### config.mk
export PLATFORM = asap7
export DESIGN_NAME = packetizer_serial
export DESIGN_NICKNAME = d
export VERILOG_FILES = /design/src/rtl/packetizer_serial.sv
export SDC_FILE = /design/constraint.sdc
export NUM_CORES = 1
export LEC_CHECK = 0
export BUFFER_PORTS_ARGS = -buffer_cell BUFx2_ASAP7_75t_R
export CAP_MARGIN = 10
export CELL_PAD_IN_SITES_DETAIL_PLACEMENT = 1
export CELL_PAD_IN_SITES_GLOBAL_PLACEMENT = 2
export CORE_UTILIZATION = 35
export CORNER = BC
export CTS_BUF_LIST = BUFx4_ASAP7_75t_R BUFx8_ASAP7_75t_R
export CTS_CLUSTER_DIAMETER = 5
export DETAILED_ROUTE_END_ITERATION = 16
export GPL_TIMING_DRIVEN = 1
export PLACE_DENSITY = 0.87
export SYNTH_ARGS = -nofsm -noshare
export SYNTH_HDL_FRONTEND = slang
export SYNTH_SLANG_ARGS = --single-unit
### constraint.sdc
# times in ps, capacitances in fF
create_clock -name clk -period 210 [get_ports clk]
set_input_delay 42 -clock clk [delete_from_list [all_inputs] [get_ports clk]]
set_output_delay 42 -clock clk [all_outputs]
set_load 1 [all_outputs]
### src/rtl/packetizer_serial.sv
// packetizer_serial: splits one message (payload + dst + vc) into NUM_FLITS
//   flits and emits them one per cycle onto a NoC injection port.
// Latency: head flit on data_out the cycle after acceptance; NUM_FLITS
//   cycles per message when ready_in is held high.
// Backpressure: valid_out && !ready_in freezes the flit, counter and latched
//   message. ready_out is high when idle or while the tail is being accepted.
//
// Ports:
//   clk, rst_n            clock, asynchronous active-low reset
//   data_in/dst_in/vc_in  message payload, destination router, virtual channel
//   valid_in / ready_out  message handshake
//   data_out / valid_out  registered flit {valid, head, tail, vc, [dst], payload, pad}
//   ready_in              downstream accepts the presented flit
//   pkt_count/flit_count  present only when PACKETIZER_SERIAL_STATS_EN is defined
//
// Optional feature macro: PACKETIZER_SERIAL_STATS_EN (wrapping 16-bit packet and
// flit handshake counters).

module packetizer_serial #(
  parameter int ADDRESS_WIDTH    = 4,
  parameter int VC_ADDRESS_WIDTH = 1,
  parameter int WIDTH_IN         = 64,
  parameter int FLIT_WIDTH       = 36
) (
  input  logic                        clk,
  input  logic                        rst_n,
  input  logic [WIDTH_IN-1:0]         data_in,
  input  logic [ADDRESS_WIDTH-1:0]    dst_in,
  input  logic [VC_ADDRESS_WIDTH-1:0] vc_in,
  input  logic                        valid_in,
  output logic                        ready_out,
  output logic [FLIT_WIDTH-1:0]       data_out,
  output logic                        valid_out,
`ifdef PACKETIZER_SERIAL_STATS_EN
  output logic [15:0]                 pkt_count,
  output logic [15:0]                 flit_count,
`endif
  input  logic                        ready_in
);

  localparam int HEAD_PAYLOAD = FLIT_WIDTH - 3 - VC_ADDRESS_WIDTH - ADDRESS_WIDTH;
  localparam int BODY_PAYLOAD = FLIT_WIDTH - 3 - VC_ADDRESS_WIDTH;
  localparam int NUM_FLITS    = (WIDTH_IN <= HEAD_PAYLOAD) ? 1 :
      1 + (WIDTH_IN - HEAD_PAYLOAD + BODY_PAYLOAD - 1) / BODY_PAYLOAD;
  localparam int CNT_W        = $clog2(NUM_FLITS) + 1;
  // Padded message carries one spare body slot so the body slice below is
  // always in range, even for single-flit configurations.
  localparam int PAD_W        = HEAD_PAYLOAD + NUM_FLITS * BODY_PAYLOAD;
  localparam logic [CNT_W-1:0] LAST_IDX = CNT_W'(NUM_FLITS - 1);

  typedef enum logic {
    S_IDLE = 1'b0,
    S_SEND = 1'b1
  } state_t;

  state_t                      r_state, w_state_nxt;
  logic [CNT_W-1:0]            r_cnt, w_cnt_nxt;
  logic [FLIT_WIDTH-1:0]       r_data, w_data_nxt;
  logic [WIDTH_IN-1:0]         r_msg, w_msg_nxt;
  logic [ADDRESS_WIDTH-1:0]    r_dst, w_dst_nxt;
  logic [VC_ADDRESS_WIDTH-1:0] r_vc, w_vc_nxt;

  logic w_is_tail;
  logic w_accept;
  logic w_hs;

  // Builds flit number idx of a message. Payload is consumed MSB-first; the
  // zero padding appended below the message lands in the LSBs of the tail.
  function automatic logic [FLIT_WIDTH-1:0] build_flit(
    input logic [WIDTH_IN-1:0]         msg,
    input logic [ADDRESS_WIDTH-1:0]    dst,
    input logic [VC_ADDRESS_WIDTH-1:0] vc,
    input logic [CNT_W-1:0]            idx
  );
    logic [PAD_W-1:0] pad;
    logic [PAD_W-1:0] shifted;
    logic             tail;
    int               sh;
    pad  = {msg, {(PAD_W - WIDTH_IN){1'b0}}};
    tail = (idx == LAST_IDX);
    if (idx == '0) begin
      build_flit = {1'b1, 1'b1, tail, vc, dst, pad[PAD_W-1 -: HEAD_PAYLOAD]};
    end else begin
      sh         = HEAD_PAYLOAD + (int'(idx) - 1) * BODY_PAYLOAD;
      shifted    = pad << sh;
      build_flit = {1'b1, 1'b0, tail, vc, shifted[PAD_W-1 -: BODY_PAYLOAD]};
    end
  endfunction

  assign valid_out = (r_state == S_SEND);
  assign data_out  = r_data;
  assign w_is_tail = (r_cnt == LAST_IDX);
  // Only the tail-flit case looks at ready_in, which is what allows a new
  // message to be taken on the same edge the tail leaves.
  assign ready_out = !valid_out || (w_is_tail && ready_in);
  assign w_accept  = valid_in && ready_out;
  assign w_hs      = valid_out && ready_in;

  always_comb begin
    w_state_nxt = r_state;
    w_cnt_nxt   = r_cnt;
    w_data_nxt  = r_data;
    w_msg_nxt   = r_msg;
    w_dst_nxt   = r_dst;
    w_vc_nxt    = r_vc;
    if (w_accept) begin
      w_msg_nxt   = data_in;
      w_dst_nxt   = dst_in;
      w_vc_nxt    = vc_in;
      w_cnt_nxt   = '0;
      w_data_nxt  = build_flit(data_in, dst_in, vc_in, '0);
      w_state_nxt = S_SEND;
    end else if (w_hs) begin
      if (w_is_tail) begin
        w_cnt_nxt   = '0;
        w_data_nxt  = '0;
        w_state_nxt = S_IDLE;
      end else begin
        w_cnt_nxt  = r_cnt + CNT_W'(1);
        w_data_nxt = build_flit(r_msg, r_dst, r_vc, r_cnt + CNT_W'(1));
      end
    end
  end

  always_ff @(posedge clk or negedge rst_n) begin
    if (!rst_n) begin
      r_state <= S_IDLE;
      r_cnt   <= '0;
      r_data  <= '0;
      r_msg   <= '0;
      r_dst   <= '0;
      r_vc    <= '0;
    end else begin
      r_state <= w_state_nxt;
      r_cnt   <= w_cnt_nxt;
      r_data  <= w_data_nxt;
      r_msg   <= w_msg_nxt;
      r_dst   <= w_dst_nxt;
      r_vc    <= w_vc_nxt;
    end
  end

`ifdef PACKETIZER_SERIAL_STATS_EN
  logic [15:0] r_pkt_count;
  logic [15:0] r_flit_count;

  always_ff @(posedge clk or negedge rst_n) begin
    if (!rst_n) begin
      r_pkt_count  <= '0;
      r_flit_count <= '0;
    end else if (w_hs) begin
      r_flit_count <= r_flit_count + 16'd1;
      if (w_is_tail) begin
        r_pkt_count <= r_pkt_count + 16'd1;
      end
    end
  end

  assign pkt_count  = r_pkt_count;
  assign flit_count = r_flit_count;
`endif

endmodule
After elaboration in Yosys (flattened, before gate mapping) --
Cells that the tools add are included.
Word-level totals: bits in registers 109
Operators by class: eq/ne operators 2, $add $sub $neg 3, shift operators 1, reductions and logical operators 9, mux-type cells 10
Operator list (count):
- $shl A124 B32 Y124 | 1
- $mux W36 | 3
- $mux W35 | 1
- $add A6 B9 Y10 const A | 1
- $mux W3 | 3
- $eq A3 B2 Y1 const B | 2
- $reduce_bool A2 Y1 | 2
- $sub A3 B1 Y4 const B | 1
- $add A3 B1 Y3 const B | 1
- $logic_and A1 B1 Y1 | 3
- $logic_not A3 Y1 | 1
- $mux W1 | 3
- $reduce_and A2 Y1 | 1
- $logic_not A1 Y1 | 1
- $logic_or A1 B1 Y1 | 1

Depth between registers and ports, before layout --
Gate-level depths: netlist of run 1.
depth after elaboration 8, depth in mapped cells 8, gate-level depth less buffers 5

Worst setup path after synthesis of run 1 --
Ideal clock, no wire load.
kind register -> register, start register r_cnt[0], end register r_data[5] (netlist: data_out[5]), cell stages (with the launch flop) 8, path slack 24.9 ps, setup time 15.3 ps, arrival time 169.8 ps, data required time 194.7 ps, buffers on the path 2, path through DFFASRHQNx1 > NAND2x2 > OA31x2 > INVx2 > BUFx6f > BUFx3 > AO32x1 > AOI21x1
On the way: cells in the longest elaborated chain, start to end 8, elaborated cells on any way between the ends 14, those cells by class 3 x add/sub; 1 x eq/ne; 1 x shift; 4 x mux; 5 x reduce/logical
RTL lines:
- start: declaration | RTL line 57 | logic [CNT_W-1:0] r_cnt, w_cnt_nxt;
- start signal: assignment | RTL line 135 | r_cnt <= w_cnt_nxt;
- $add A3 B1 Y3 | RTL line 120 | w_data_nxt = build_flit(r_msg, r_dst, r_vc, r_cnt + CNT_W'(1));
- $sub A3 B1 Y4 | RTL line 84 | sh = HEAD_PAYLOAD + (int'(idx) - 1) * BODY_PAYLOAD;
- $add A6 B9 Y10 | RTL line 84
- $shl A124 B32 Y124 | RTL line 85 | shifted = pad << sh;
- $mux W35 | RTL line 81 | if (idx == '0) begin
- $mux W36 | RTL line 114 | if (w_is_tail) begin
- $mux W36 | RTL line 113 | end else if (w_hs) begin
- $mux W36 | RTL line 106 | if (w_accept) begin
- end signal: assignment | RTL line 136 | r_data <= w_data_nxt;
- end: declaration | RTL line 58 | logic [FLIT_WIDTH-1:0] r_data, w_data_nxt;
Parallel ways exist; a longest one is shown, timed or not. The select of a mux whose other input is x is not followed. A chain may end at the register's enable or synchronous reset.

Worst setup path in the final report of run 1 --
start register r_cnt[2], end output ready_out
On the way: cells in the longest elaborated chain, start to end 3
RTL lines:
- $eq A3 B2 Y1 | RTL line 92 | assign w_is_tail = (r_cnt == LAST_IDX);
- $logic_and A1 B1 Y1 | RTL line 95 | assign ready_out = !valid_out || (w_is_tail && ready_in);
- $logic_or A1 B1 Y1 | RTL line 95
- end: declaration | RTL line 31 | output logic ready_out,
Every way passes these cells.

==> summary.txt, run 1 <==
Route
  – WL final: between 2000 and 2500 microns
  – Post-route DRC: 0
  – M4 Routed Length: roughly 160 microns
  – Vias/cell: between 7 and 8
  – Vias: 6178
  – WL M2: 705 microns
  – DRT antenna net count: 0
  – TritonRoute pass-1 iters: 4
  – M3 WL: roughly 1100 microns
  – Routed WL per cell: 2.30 microns
  – First-iteration detailed-routing DRC count: approximately 160

Layout
  – Multi-input gate area: between 30 and 40 sq um
  – Antenna Cells: 0
  – Layout area overhead: 22.4%
  – Proportion of layout cells with a drive suffix above 1: 0.286
  – Most common cell after layout, fill and taps aside: BUFx2
  – Fillers: 1432
  – Commonest non-fill, non-tap cells in the layout: 114 x BUFx2, 109 x DFFASRHQNx1, 109 x TIEHIx1
  – Register area: ~41 sq um
  – Final net count: 835

Die
  – Initial Util: 0.359
  – Row cnt: 55
  – Full die area: between 200 and 300 sq um
  – Core area: roughly 220 sq um
  – IO Pins: 111
  – Die Width: 17.2 microns
  – Die H: 17.2 microns

STA
  – Tcrit/Tclk final: 1.02
  – Fmax achieved: around 4700 MHz
  – TNS Setup: -7.36 ps
  – Max-slew headroom: 0.616
  – Setup-failing EPs final: 7
  – Minimum clock period: between 200 and 250 ps
  – Final Max Tran Viols: 0
  – Setup Skew: 3.93 ps
  – Slew @ Worst Pin: 123 ps
  – Worst setup margin: -3.73 ps
  – RSZ-0062 raised after global routing: yes
  – Final hold viol count: 0

Place
  – Hpwl dp: between 1000 and 1500 microns
  – Routability congestion estimate: 0.564
  – Dpl ws: between 10 and 15 ps
  – Port Buf Inserts: 110

Yosys
  – Synth area leader: DFFASRHQNx1
  – Synth cell types: 30
  – Mapped Area: a little over 80 sq um
  – Post-Syn Area per Cell: roughly 0.15 sq um
  – Mapped Cells: between 500 and 600
  – Yosys top cell area share: 0.512
  – Seq cells post-synth: between 100 and 150
  – Synth area leaders: DFFASRHQNx1 51%, OA222x2 6.1%, INVx1 5.7%
  – Warnings from Yosys: 1
  – Sequential-to-total area share from yosys stat: 0.512

Global route
  – Largest net degree at the start of global routing: between 50 and 60
  – GRT Residual Overflow: 0
  – First-pass GRT wire length: roughly 3200 microns
  – Overall routing resource usage: 0.0829
  – Vias in the first global route: approximately 6k

Clocking
  – CTS max path bufs: 2
  – Worst-skew pair later-pin latency: roughly 51 ps
  – Clk pin slew, worst setup/hold paths: ~23 ps
  – Inserted Clock Buffers: 9
  – H-tree levels: 3
  – TritonCTS clock tree: built
  – Root Buffer: BUFx4
  – # clock sinks: approximately 110

Pwr
  – Static leakage: approximately 43 nW
  – Final Power: between 0.003 and 0.004 W
  – Max IR drop VDD: 5.51 mV
  – Power Density: 30900 mW/mm^2

Critical path
  – Worst EP required: between 150 and 200 ps
  – Max Fanout on Critical Path: 2
  – Reg2Reg Setup Slack: -2 ps
  – R2R depth: 6
  – Worst setup path category: register to primary output
  – CP Capture Type: primary output
  – FF-to-FF End: data_out[16]$_DFFE_PN0P_
  – Reg2reg start: valid_out$_DFFE_PN0P_
  – Startpoint types: register
  – Crit path DAT: 172 ps

Min path
  – Hold depth: 2
  – Hold worst-path end: r_dst[0]$_DFFE_PN0P_
  – Hold Crit Start: dst_in[0]
  – HP Class: input pin to register

Job
  – Max-capacitance violation count: 0

Run status
  – Failing checks: setup timing
  – Outcome: finished with violations
## layout make-up
cell class,count,share of cell area
clock inverters,5,0.00414
clock buffers,11,0.0121
flip-flops and latches,109,0.419
repair buffers,150,0.126
inverters,108,0.0484
well taps,110,0.0325
tie cells,109,0.0483
multi-input cells,275,0.310
## worst max path at each step
stage | startpoint | end | depth (start not counted) | slack, ps
finish | r_cnt[2]$_DFFE_PN0P_ | ready_out | 5 | -4
global route | r_cnt[2]$_DFFE_PN0P_ | ready_out | 5 | -10
CTS | r_cnt[0]$_DFFE_PN0P_ | ready_out | 5 | -5
detailed placement | valid_out$_DFFE_PN0P_ | r_msg[34]$_DFFE_PN0P_ | 7 | 11
global placement | valid_out$_DFFE_PN0P_ | r_msg[6]$_DFFE_PN0P_ | 7 | 14
floorplan | r_cnt[0]$_DFFE_PN0P_ | data_out[5]$_DFFE_PN0P_ | 7 | 25
## sequential cells by signal, indices dropped and copies added (netlist names)
| register | cells |
|---|---|
| r_cnt | 3 |
| r_msg | 64 |
| valid_out | 1 |
| r_vc | 1 |
| r_dst | 4 |
| data_out | 36 |
## synth_stat cells (all sizes together)
cell / instances
AND2: 5
BUF: 51
OA221: 4
TIEHI: 1
OA222: 28
NAND2: 10
OAI21: 28
NOR2: 6
OR4: 2
OA22: 1
OA211: 1
AOI21: 34
AND5: 1
AO21: 50
AO221: 1
AO32: 28
OA21: 5
AND3: 33
OA31: 1
AND4: 2
INV: 108
OR3: 30
DFFASRHQN: 109
AO222: 4
OR2: 1
## per-layer routing
metal	vias to the layer above	track usage	part of all wire
M2	3478	0.178	0.35
M5	0	0.0311	0.046
M6	0	0	0
M7	-	0	0
M4	83	0.0177	0.080
M1	2226	-	-
M3	391	0.177	0.52
## kinds of logic (layout without fill, tap and decap cells)
family,count (synthesis),count (layout),share of synthesized area
compound gates,185,185,0.280
buf+inv,159,274,0.108
flops,109,109,0.512
simple gates,90,90,0.0994
other cells,1,109,0.000542
## critical path: stages (launching register included)
cell and delay, ps:
DFFASRHQNx1 52, NAND2x2 14, OA31x2 23, INVx3 8
BUFx12f 13, BUFx6f 11
## power breakdown
part | total [W] | switching [W] | leakage, nW | internal (W)
Combinational | 0.00118 | 0.000574 | 28.9 | 0.000606
Sequential | 0.00145 | 0.000224 | 12.6 | 0.00123
Clock | 0.000420 | 0.000269 | 1.21 | 0.000150
Total | 0.00305 | 0.00107 | 42.6 | 0.00199
## per-stage QoR
step,util,hold WS [ps],std cells,instance area (sq um)
6_report,0.440,5.27,877,98.7
5_1_grt,0.440,2.03,877,98.7
4_1_cts,0.437,0.196,872,98.2
3_5_place_dp,0.427,37.9,849,95.8
3_3_place_gp,0.427,37.5,849,95.8
2_1_floorplan,-,25.1,652,85.4
## timing repair
action                                 4_1_cts  5_1_grt
setup buffers                                5        1
setup endpoints to repair                    1        1
gates resized for setup                      6        2
gates cloned                                 1        0
hold buffers                                 1        4
pin swaps                                    1        2
endpoints found under the hold margin        1        4
Note: power is estimated with default switching activity, not from simulation.
==> inputs of run 2 (changes only) <==
--- a/config.mk
+++ b/config.mk
@@ -5,7 +5,6 @@
 export SDC_FILE = /design/constraint.sdc
 export NUM_CORES = 1
 export LEC_CHECK = 0
-export BUFFER_PORTS_ARGS = -buffer_cell BUFx2_ASAP7_75t_R
 export CAP_MARGIN = 10
 export CELL_PAD_IN_SITES_DETAIL_PLACEMENT = 1
 export CELL_PAD_IN_SITES_GLOBAL_PLACEMENT = 2
@@ -14,8 +13,9 @@
 export CTS_BUF_LIST = BUFx4_ASAP7_75t_R BUFx8_ASAP7_75t_R
 export CTS_CLUSTER_DIAMETER = 5
 export DETAILED_ROUTE_END_ITERATION = 16
+export DONT_BUFFER_PORTS = 1
 export GPL_TIMING_DRIVEN = 1
-export PLACE_DENSITY = 0.87
+export PLACE_DENSITY = 0.81
 export SYNTH_ARGS = -nofsm -noshare
 export SYNTH_HDL_FRONTEND = slang
 export SYNTH_SLANG_ARGS = --single-unit
==> run 2 against run 1 <==
  * The flow finishes with violations (slew limit)
  * Non-clock buffer count fell by 49
  * Utilization fell by 1.9 points
  * Sequential cell count did not move
  * Cell area fell by 4.3%
  * Count of clock-buffer cells in the layout rose by 1
  * Combinational power fell by 10%
  * Clock skew fell by 0.56 ps
  * Highest routed layer unchanged
  * Worst hold slack got worse by 2.8 ps
  * Clock power barely moved
  * Fmax rose by 3.1%
  * Register-to-register slack improved by 6 ps
==> summary.txt, run 2 (synthesis results as in run 1) <==
Die
  – Initial Util: 0.359
  – IO Pins: around 110
  – Die H: around 17 microns
  – Core area: approximately 220 sq um
  – Row cnt: 55
  – Die Width: 17.2 microns
  – Full die area: 295 sq um

Critical path
  – Startpoint types: register
  – Crit-path cells: INVx3 -> OA31x2 -> INVx3 -> BUFx6f
  – Crit path DAT: 165 ps
  – Max Fanout on Critical Path: 7
  – Worst setup path category: register to primary output
  – CP max stage cell: DFFASRHQNx1
  – CP max stage delay: about 51 ps
  – Cell repeated most along the worst path: INVx3
  – CP Capture Type: primary output
  – Worst EP required: about 170 ps

STA
  – Slew @ Worst Pin: roughly 350 ps
  – Final hold viol count: 0
  – Setup Skew: between 3 and 4 ps
  – Tcrit/Tclk final: 0.987
  – Fmax achieved: roughly 4800 MHz
  – Max-slew headroom: -0.0891
  – RSZ-0062 raised after global routing: yes
  – Minimum clock period: approximately 210 ps
  – Final hold slack: roughly 2.5 ps
  – Final Max Tran Viols: 31
  – Setup-failing EPs final: 0

Pwr
  – Power Density: 31000 mW/mm^2
  – Static leakage: a little under 40 nW
  – Sw Ratio: 0.347
  – P_int: 0.00191 W
  – Max IR drop VDD: about 6 mV
  – Comb pwr share: 0.360
  – Switch Pwr: ~0.0010 W
  – Seq pwr share: 0.496
  – Clock power share: 0.143

Job
  – Max-capacitance violation count: 0

Layout
  – Final net count: roughly 790
  – Multi-input gate area: between 30 and 40 sq um
  – Fin util: 0.421
  – Proportion of layout cells with a drive suffix above 1: 0.237
  – Layout area overhead: 17.1%
  – Register area: 41.3 sq um
  – Antenna Cells: 0
  – Max reg flops: 64
  – Fillers: ~1.4k
  – Largest Register: r_msg
  – Fin cells: between 800 and 900
  – Commonest non-fill, non-tap cells in the layout: 109 x DFFASRHQNx1, 109 x TIEHIx1, 106 x INVx1

Global route
  – First-pass GRT wire length: between 3000 and 4000 microns
  – Vias in the first global route: approximately 5.8k
  – Overall routing resource usage: 0.0800
  – GRT Residual Overflow: 0
  – Largest net degree at the start of global routing: 110

Route
  – TritonRoute pass-1 iters: 3
  – Vias/cell: between 7 and 8
  – Vias: just under 6k
  – WL final: roughly 2000 microns
  – First-iteration detailed-routing DRC count: 163
  – Routed WL per cell: roughly 2.4 microns
  – Post-route DRC: 0
  – DRT antenna net count: 0

Clocking
  – Clk pin slew, worst setup/hold paths: about 23 ps
  – H-tree levels: 3
  – # clock sinks: 109
  – CTS max path bufs: 2
  – Root Buffer: BUFx4
  – Inserted Clock Buffers: 9
  – TritonCTS clock tree: built
  – Worst-skew pair later-pin latency: 50 ps

Run status
  – Outcome: finished with violations
  – Failing checks: slew limit

Place
  – Port Buf Inserts: 0
  – Placed cell count: 732
  – Hpwl dp: about 1300 microns
  – Routability congestion estimate: 0.531

Min path
  – HP Class: input pin to async pin
run 2: cell count changes in the layout (fill, tap and decap cells not counted):
cell,change
BUFx2,-39
BUFx6f,-5
BUFx3,-3
BUFx12f,-2
BUFx8,+2
INVx4,-2
BUFx4,-1
INVx2,+1
INVx3,+1
INVx5,-1
run 2: critical path: cells and delay by family (launching register included):
kind                   cells  cell delay [ps]
DFF                        1               51
buffers and inverters      3               35
AOI/OAI and AO/OA          1               27
run 2: final timing paths:
check                                 startpoint                        to  slack (ps)  depth (start not counted)
min in group clk                     data_in[54]     r_msg[54]$_DFFE_PN0P_           3                          3
min reg2reg                r_msg[39]$_DFFE_PN0P_     r_msg[39]$_DFFE_PN0P_          38                          1
min                                        rst_n  data_out[30]$_DFFE_PN0P_           2                          2
max                        valid_out$_DFFE_PN0P_                 ready_out           3                          4
max reg2reg                valid_out$_DFFE_PN0P_  data_out[19]$_DFFE_PN0P_           4                          6
max in group asynchronous                  rst_n      r_msg[4]$_DFFE_PN0P_          97                          2
run 2: metrics by stage:
stage	power (W)	setup TNS [ps]	worst slack, ps	cell area (sq um)
CTS	0.00293	0	2.46	93.3
finish	0.00293	0	2.78	94.4
detailed placement	0.00248	0	17.4	86.8
global placement	0.00245	0	20.8	86.8
global route	0.00303	-4.04	-4.04	94.4
floorplan	0.00235	0	24.9	85.4
run 2: power by group through the flow:
stage | Clock (W) | Combinational (W) | Sequential (W)
after CTS | 0.000426 | 0.00105 | 0.00145
final | 0.000419 | 0.00106 | 0.00145
after global placement | 0 | 0.000980 | 0.00147
after detailed placement | 0 | 0.000998 | 0.00148
after floorplan | 0 | 0.000906 | 0.00145
after global routing | 0.000448 | 0.00111 | 0.00147
run 2: routing by layer:
metal  vias to the layer above  track usage  part of all wire  routed length, microns
M5                           0       0.0301             0.045                      88
M3                         358        0.165              0.51                     994
M7                           -            0                 0                       0
M6                           0            0                 0                       0
M2                        3356        0.176              0.37                     725
M1                        2128            -                 -                       -
M4                          78       0.0188             0.078                     154
run 2: what timing repair did:
action,in CTS,in global routing
setup endpoints to repair,1,2
setup buffers,3,1
endpoints found under the hold margin,173,16
hold buffers,61,14
gates cloned,1,0
run 2: layout make-up:
| cell class | instances | share of cell area |
|---|---|---|
| clock buffer | 12 | 0.0145 |
| clock inverter | 4 | 0.00278 |
| inverter | 108 | 0.0506 |
| multi-input combinational | 275 | 0.324 |
| sequential | 109 | 0.437 |
| tap | 110 | 0.0340 |
| tie | 109 | 0.0505 |
| timing repair buffer | 101 | 0.0866 |
==> inputs of run 3 (changes only) <==
--- a/config.mk
+++ b/config.mk
@@ -16,6 +16,7 @@
 export DONT_BUFFER_PORTS = 1
 export GPL_TIMING_DRIVEN = 1
 export PLACE_DENSITY = 0.81
+export RECOVER_POWER = 100
 export SYNTH_ARGS = -nofsm -noshare
 export SYNTH_HDL_FRONTEND = slang
 export SYNTH_SLANG_ARGS = --single-unit
==> run 3 against run 2 <==
  * The run ends with capacitance limit, slew limit unresolved
  * Sequential power is essentially flat
  * Sequential cell count is the same
  * First-iteration DRC count is the same
  * Wire length is the same
  * Power is essentially flat
  * Cell count is the same
  * Die area is the same
  * Register-to-register slack is essentially flat
  * Clock power is essentially flat
  * Critical path type unchanged
  * Largest power group unchanged
==> summary.txt, run 3 (synthesis results as in run 1) <==
Critical path
  – Worst EP required: about 170 ps
  – Reg2reg start: valid_out$_DFFE_PN0P_
  – CP Capture Type: primary output
  – R2R depth: 6
  – Reg2Reg Setup Slack: 4 ps
  – Worst setup path category: register to primary output
  – FF-to-FF End: data_out[19]$_DFFE_PN0P_
  – Startpoint types: register
  – Crit path DAT: 165 ps
  – Max Fanout on Critical Path: 7

Pwr
  – Static leakage: a little under 40 nW
  – Final Power: between 0.002 and 0.003 W
  – Max IR drop VDD: between 6 and 7 mV
  – Power Density: 31100 mW/mm^2

STA
  – Fmax achieved: ~4800 MHz
  – Final hold viol count: 0
  – Final hold slack: 3.16 ps
  – Max-slew headroom: -0.566
  – Tcrit/Tclk final: 0.987
  – Setup-failing EPs final: 0
  – Setup Skew: ~3.4 ps
  – Minimum clock period: ~210 ps
  – Final Max Tran Viols: 110
  – RSZ-0062 raised after global routing: yes
  – Slew @ Worst Pin: ~500 ps

Route
  – Vias/cell: slightly above 7
  – Vias: 5915
  – TritonRoute pass-1 iters: 3
  – WL final: roughly 2000 microns
  – Routed WL per cell: 2.37 microns
  – Post-route DRC: 0
  – First-iteration detailed-routing DRC count: around 160
  – DRT antenna net count: 0

Place
  – Routability congestion estimate: ~0.53
  – Hpwl dp: 1290 microns
  – Port Buf Inserts: 0

Global route
  – First-pass GRT wire length: about 3000 microns
  – GRT Residual Overflow: 0
  – Largest net degree at the start of global routing: 110
  – Overall routing resource usage: 0.0800
  – Vias in the first global route: just under 6k

Job
  – Max-capacitance violation count: 1

Layout
  – Largest Register: r_msg
  – Commonest non-fill, non-tap cells in the layout: 109 x DFFASRHQNx1, 109 x TIEHIx1, 106 x INVx1
  – Proportion of layout cells with a drive suffix above 1: 0.237
  – Layout area overhead: 17.0%
  – Max reg flops: 64
  – Antenna Cells: 0
  – Fin util: 0.420
  – Final net count: about 790

Clocking
  – TritonCTS clock tree: built
  – CTS max path bufs: 2
  – Inserted Clock Buffers: 9
  – Clk pin slew, worst setup/hold paths: 23 ps
  – Root Buffer: BUFx4
  – Worst-skew pair later-pin latency: 50 ps
  – # clock sinks: roughly 110
  – H-tree levels: 3

Die
  – Initial Util: 0.359
  – Die H: ~17 microns
  – Core area: between 200 and 250 sq um
  – Die Width: 17.2 microns
  – Full die area: 295 sq um
  – IO Pins: 111
  – Row cnt: 55

Min path
  – Hold worst-path end: r_msg[54]$_DFFE_PN0P_
  – HP Class: input pin to register
  – Hold Crit Start: data_in[54]
  – Hold depth: 3

Run status
  – Failing checks: capacitance limit, slew limit
  – Outcome: finished with violations
## run 3: area by class of cell
type | instances | area (sq um)
clock buffer | 12 | 1.37
tie | 109 | 4.77
sequential | 109 | 41.3
fill | 1407 | 130
multi-input combinational | 275 | 30.6
inverter | 108 | 4.78
timing repair buffer | 101 | 8.08
clock inverter | 4 | 0.262
tap | 110 | 3.21
## run 3: layer usage
metal  up-vias  routed length, microns  GRT usage
M1        2128                       -          -
M2        3351                     725      0.176
M3         358                     994      0.165
M4          78                     155     0.0188
M5           0                      88     0.0301
M6           0                       0          0
M7           -                       0          0
## run 3: power breakdown
part	internal, W	switching [W]
Sequential	0.00124	0.000222
Combinational	0.000515	0.000539
Clock	0.000165	0.000254
## run 3: worst max path at each step
| stage | from | to | slack (ps) | cells after the start |
|---|---|---|---|---|
| 3_5_place_dp | valid_out$_DFFE_PN0P_ | data_out[19]$_DFFE_PN0P_ | 17 | 6 |
| 2_1_floorplan | r_cnt[0]$_DFFE_PN0P_ | data_out[5]$_DFFE_PN0P_ | 25 | 7 |
| 5_1_grt | valid_out$_DFFE_PN0P_ | ready_out | -4 | 4 |
| 4_1_cts | valid_out$_DFFE_PN0P_ | ready_out | 2 | 4 |
| 3_3_place_gp | valid_out$_DFFE_PN0P_ | data_out[21]$_DFFE_PN0P_ | 21 | 6 |
| 6_report | valid_out$_DFFE_PN0P_ | ready_out | 3 | 4 |
## run 3: worst max-delay path, stage by stage, from the launching register on
cell and delay (ps):
DFFASRHQNx1 51, INVx3 16, OA31x2 27, INVx3 6, BUFx6f 13
## run 3: what timing repair did
action,in CTS,in global routing
endpoints found under the setup margin,1,2
setup buffers,3,1
hold buffers,61,14
endpoints found under the hold margin,173,16
cloned,1,0
## run 3: through the flow
step / worst slack, ps / area (sq um) / instances / TNS [ps]
after detailed placement: 17.4 / 86.8 / 732 / 0
final: 2.77 / 94.3 / 828 / 0
after global placement: 20.8 / 86.8 / 732 / 0
after floorplan: 24.9 / 85.4 / 652 / 0
after CTS: 2.46 / 93.3 / 813 / 0
after global routing: -4.04 / 94.3 / 828 / -4.04
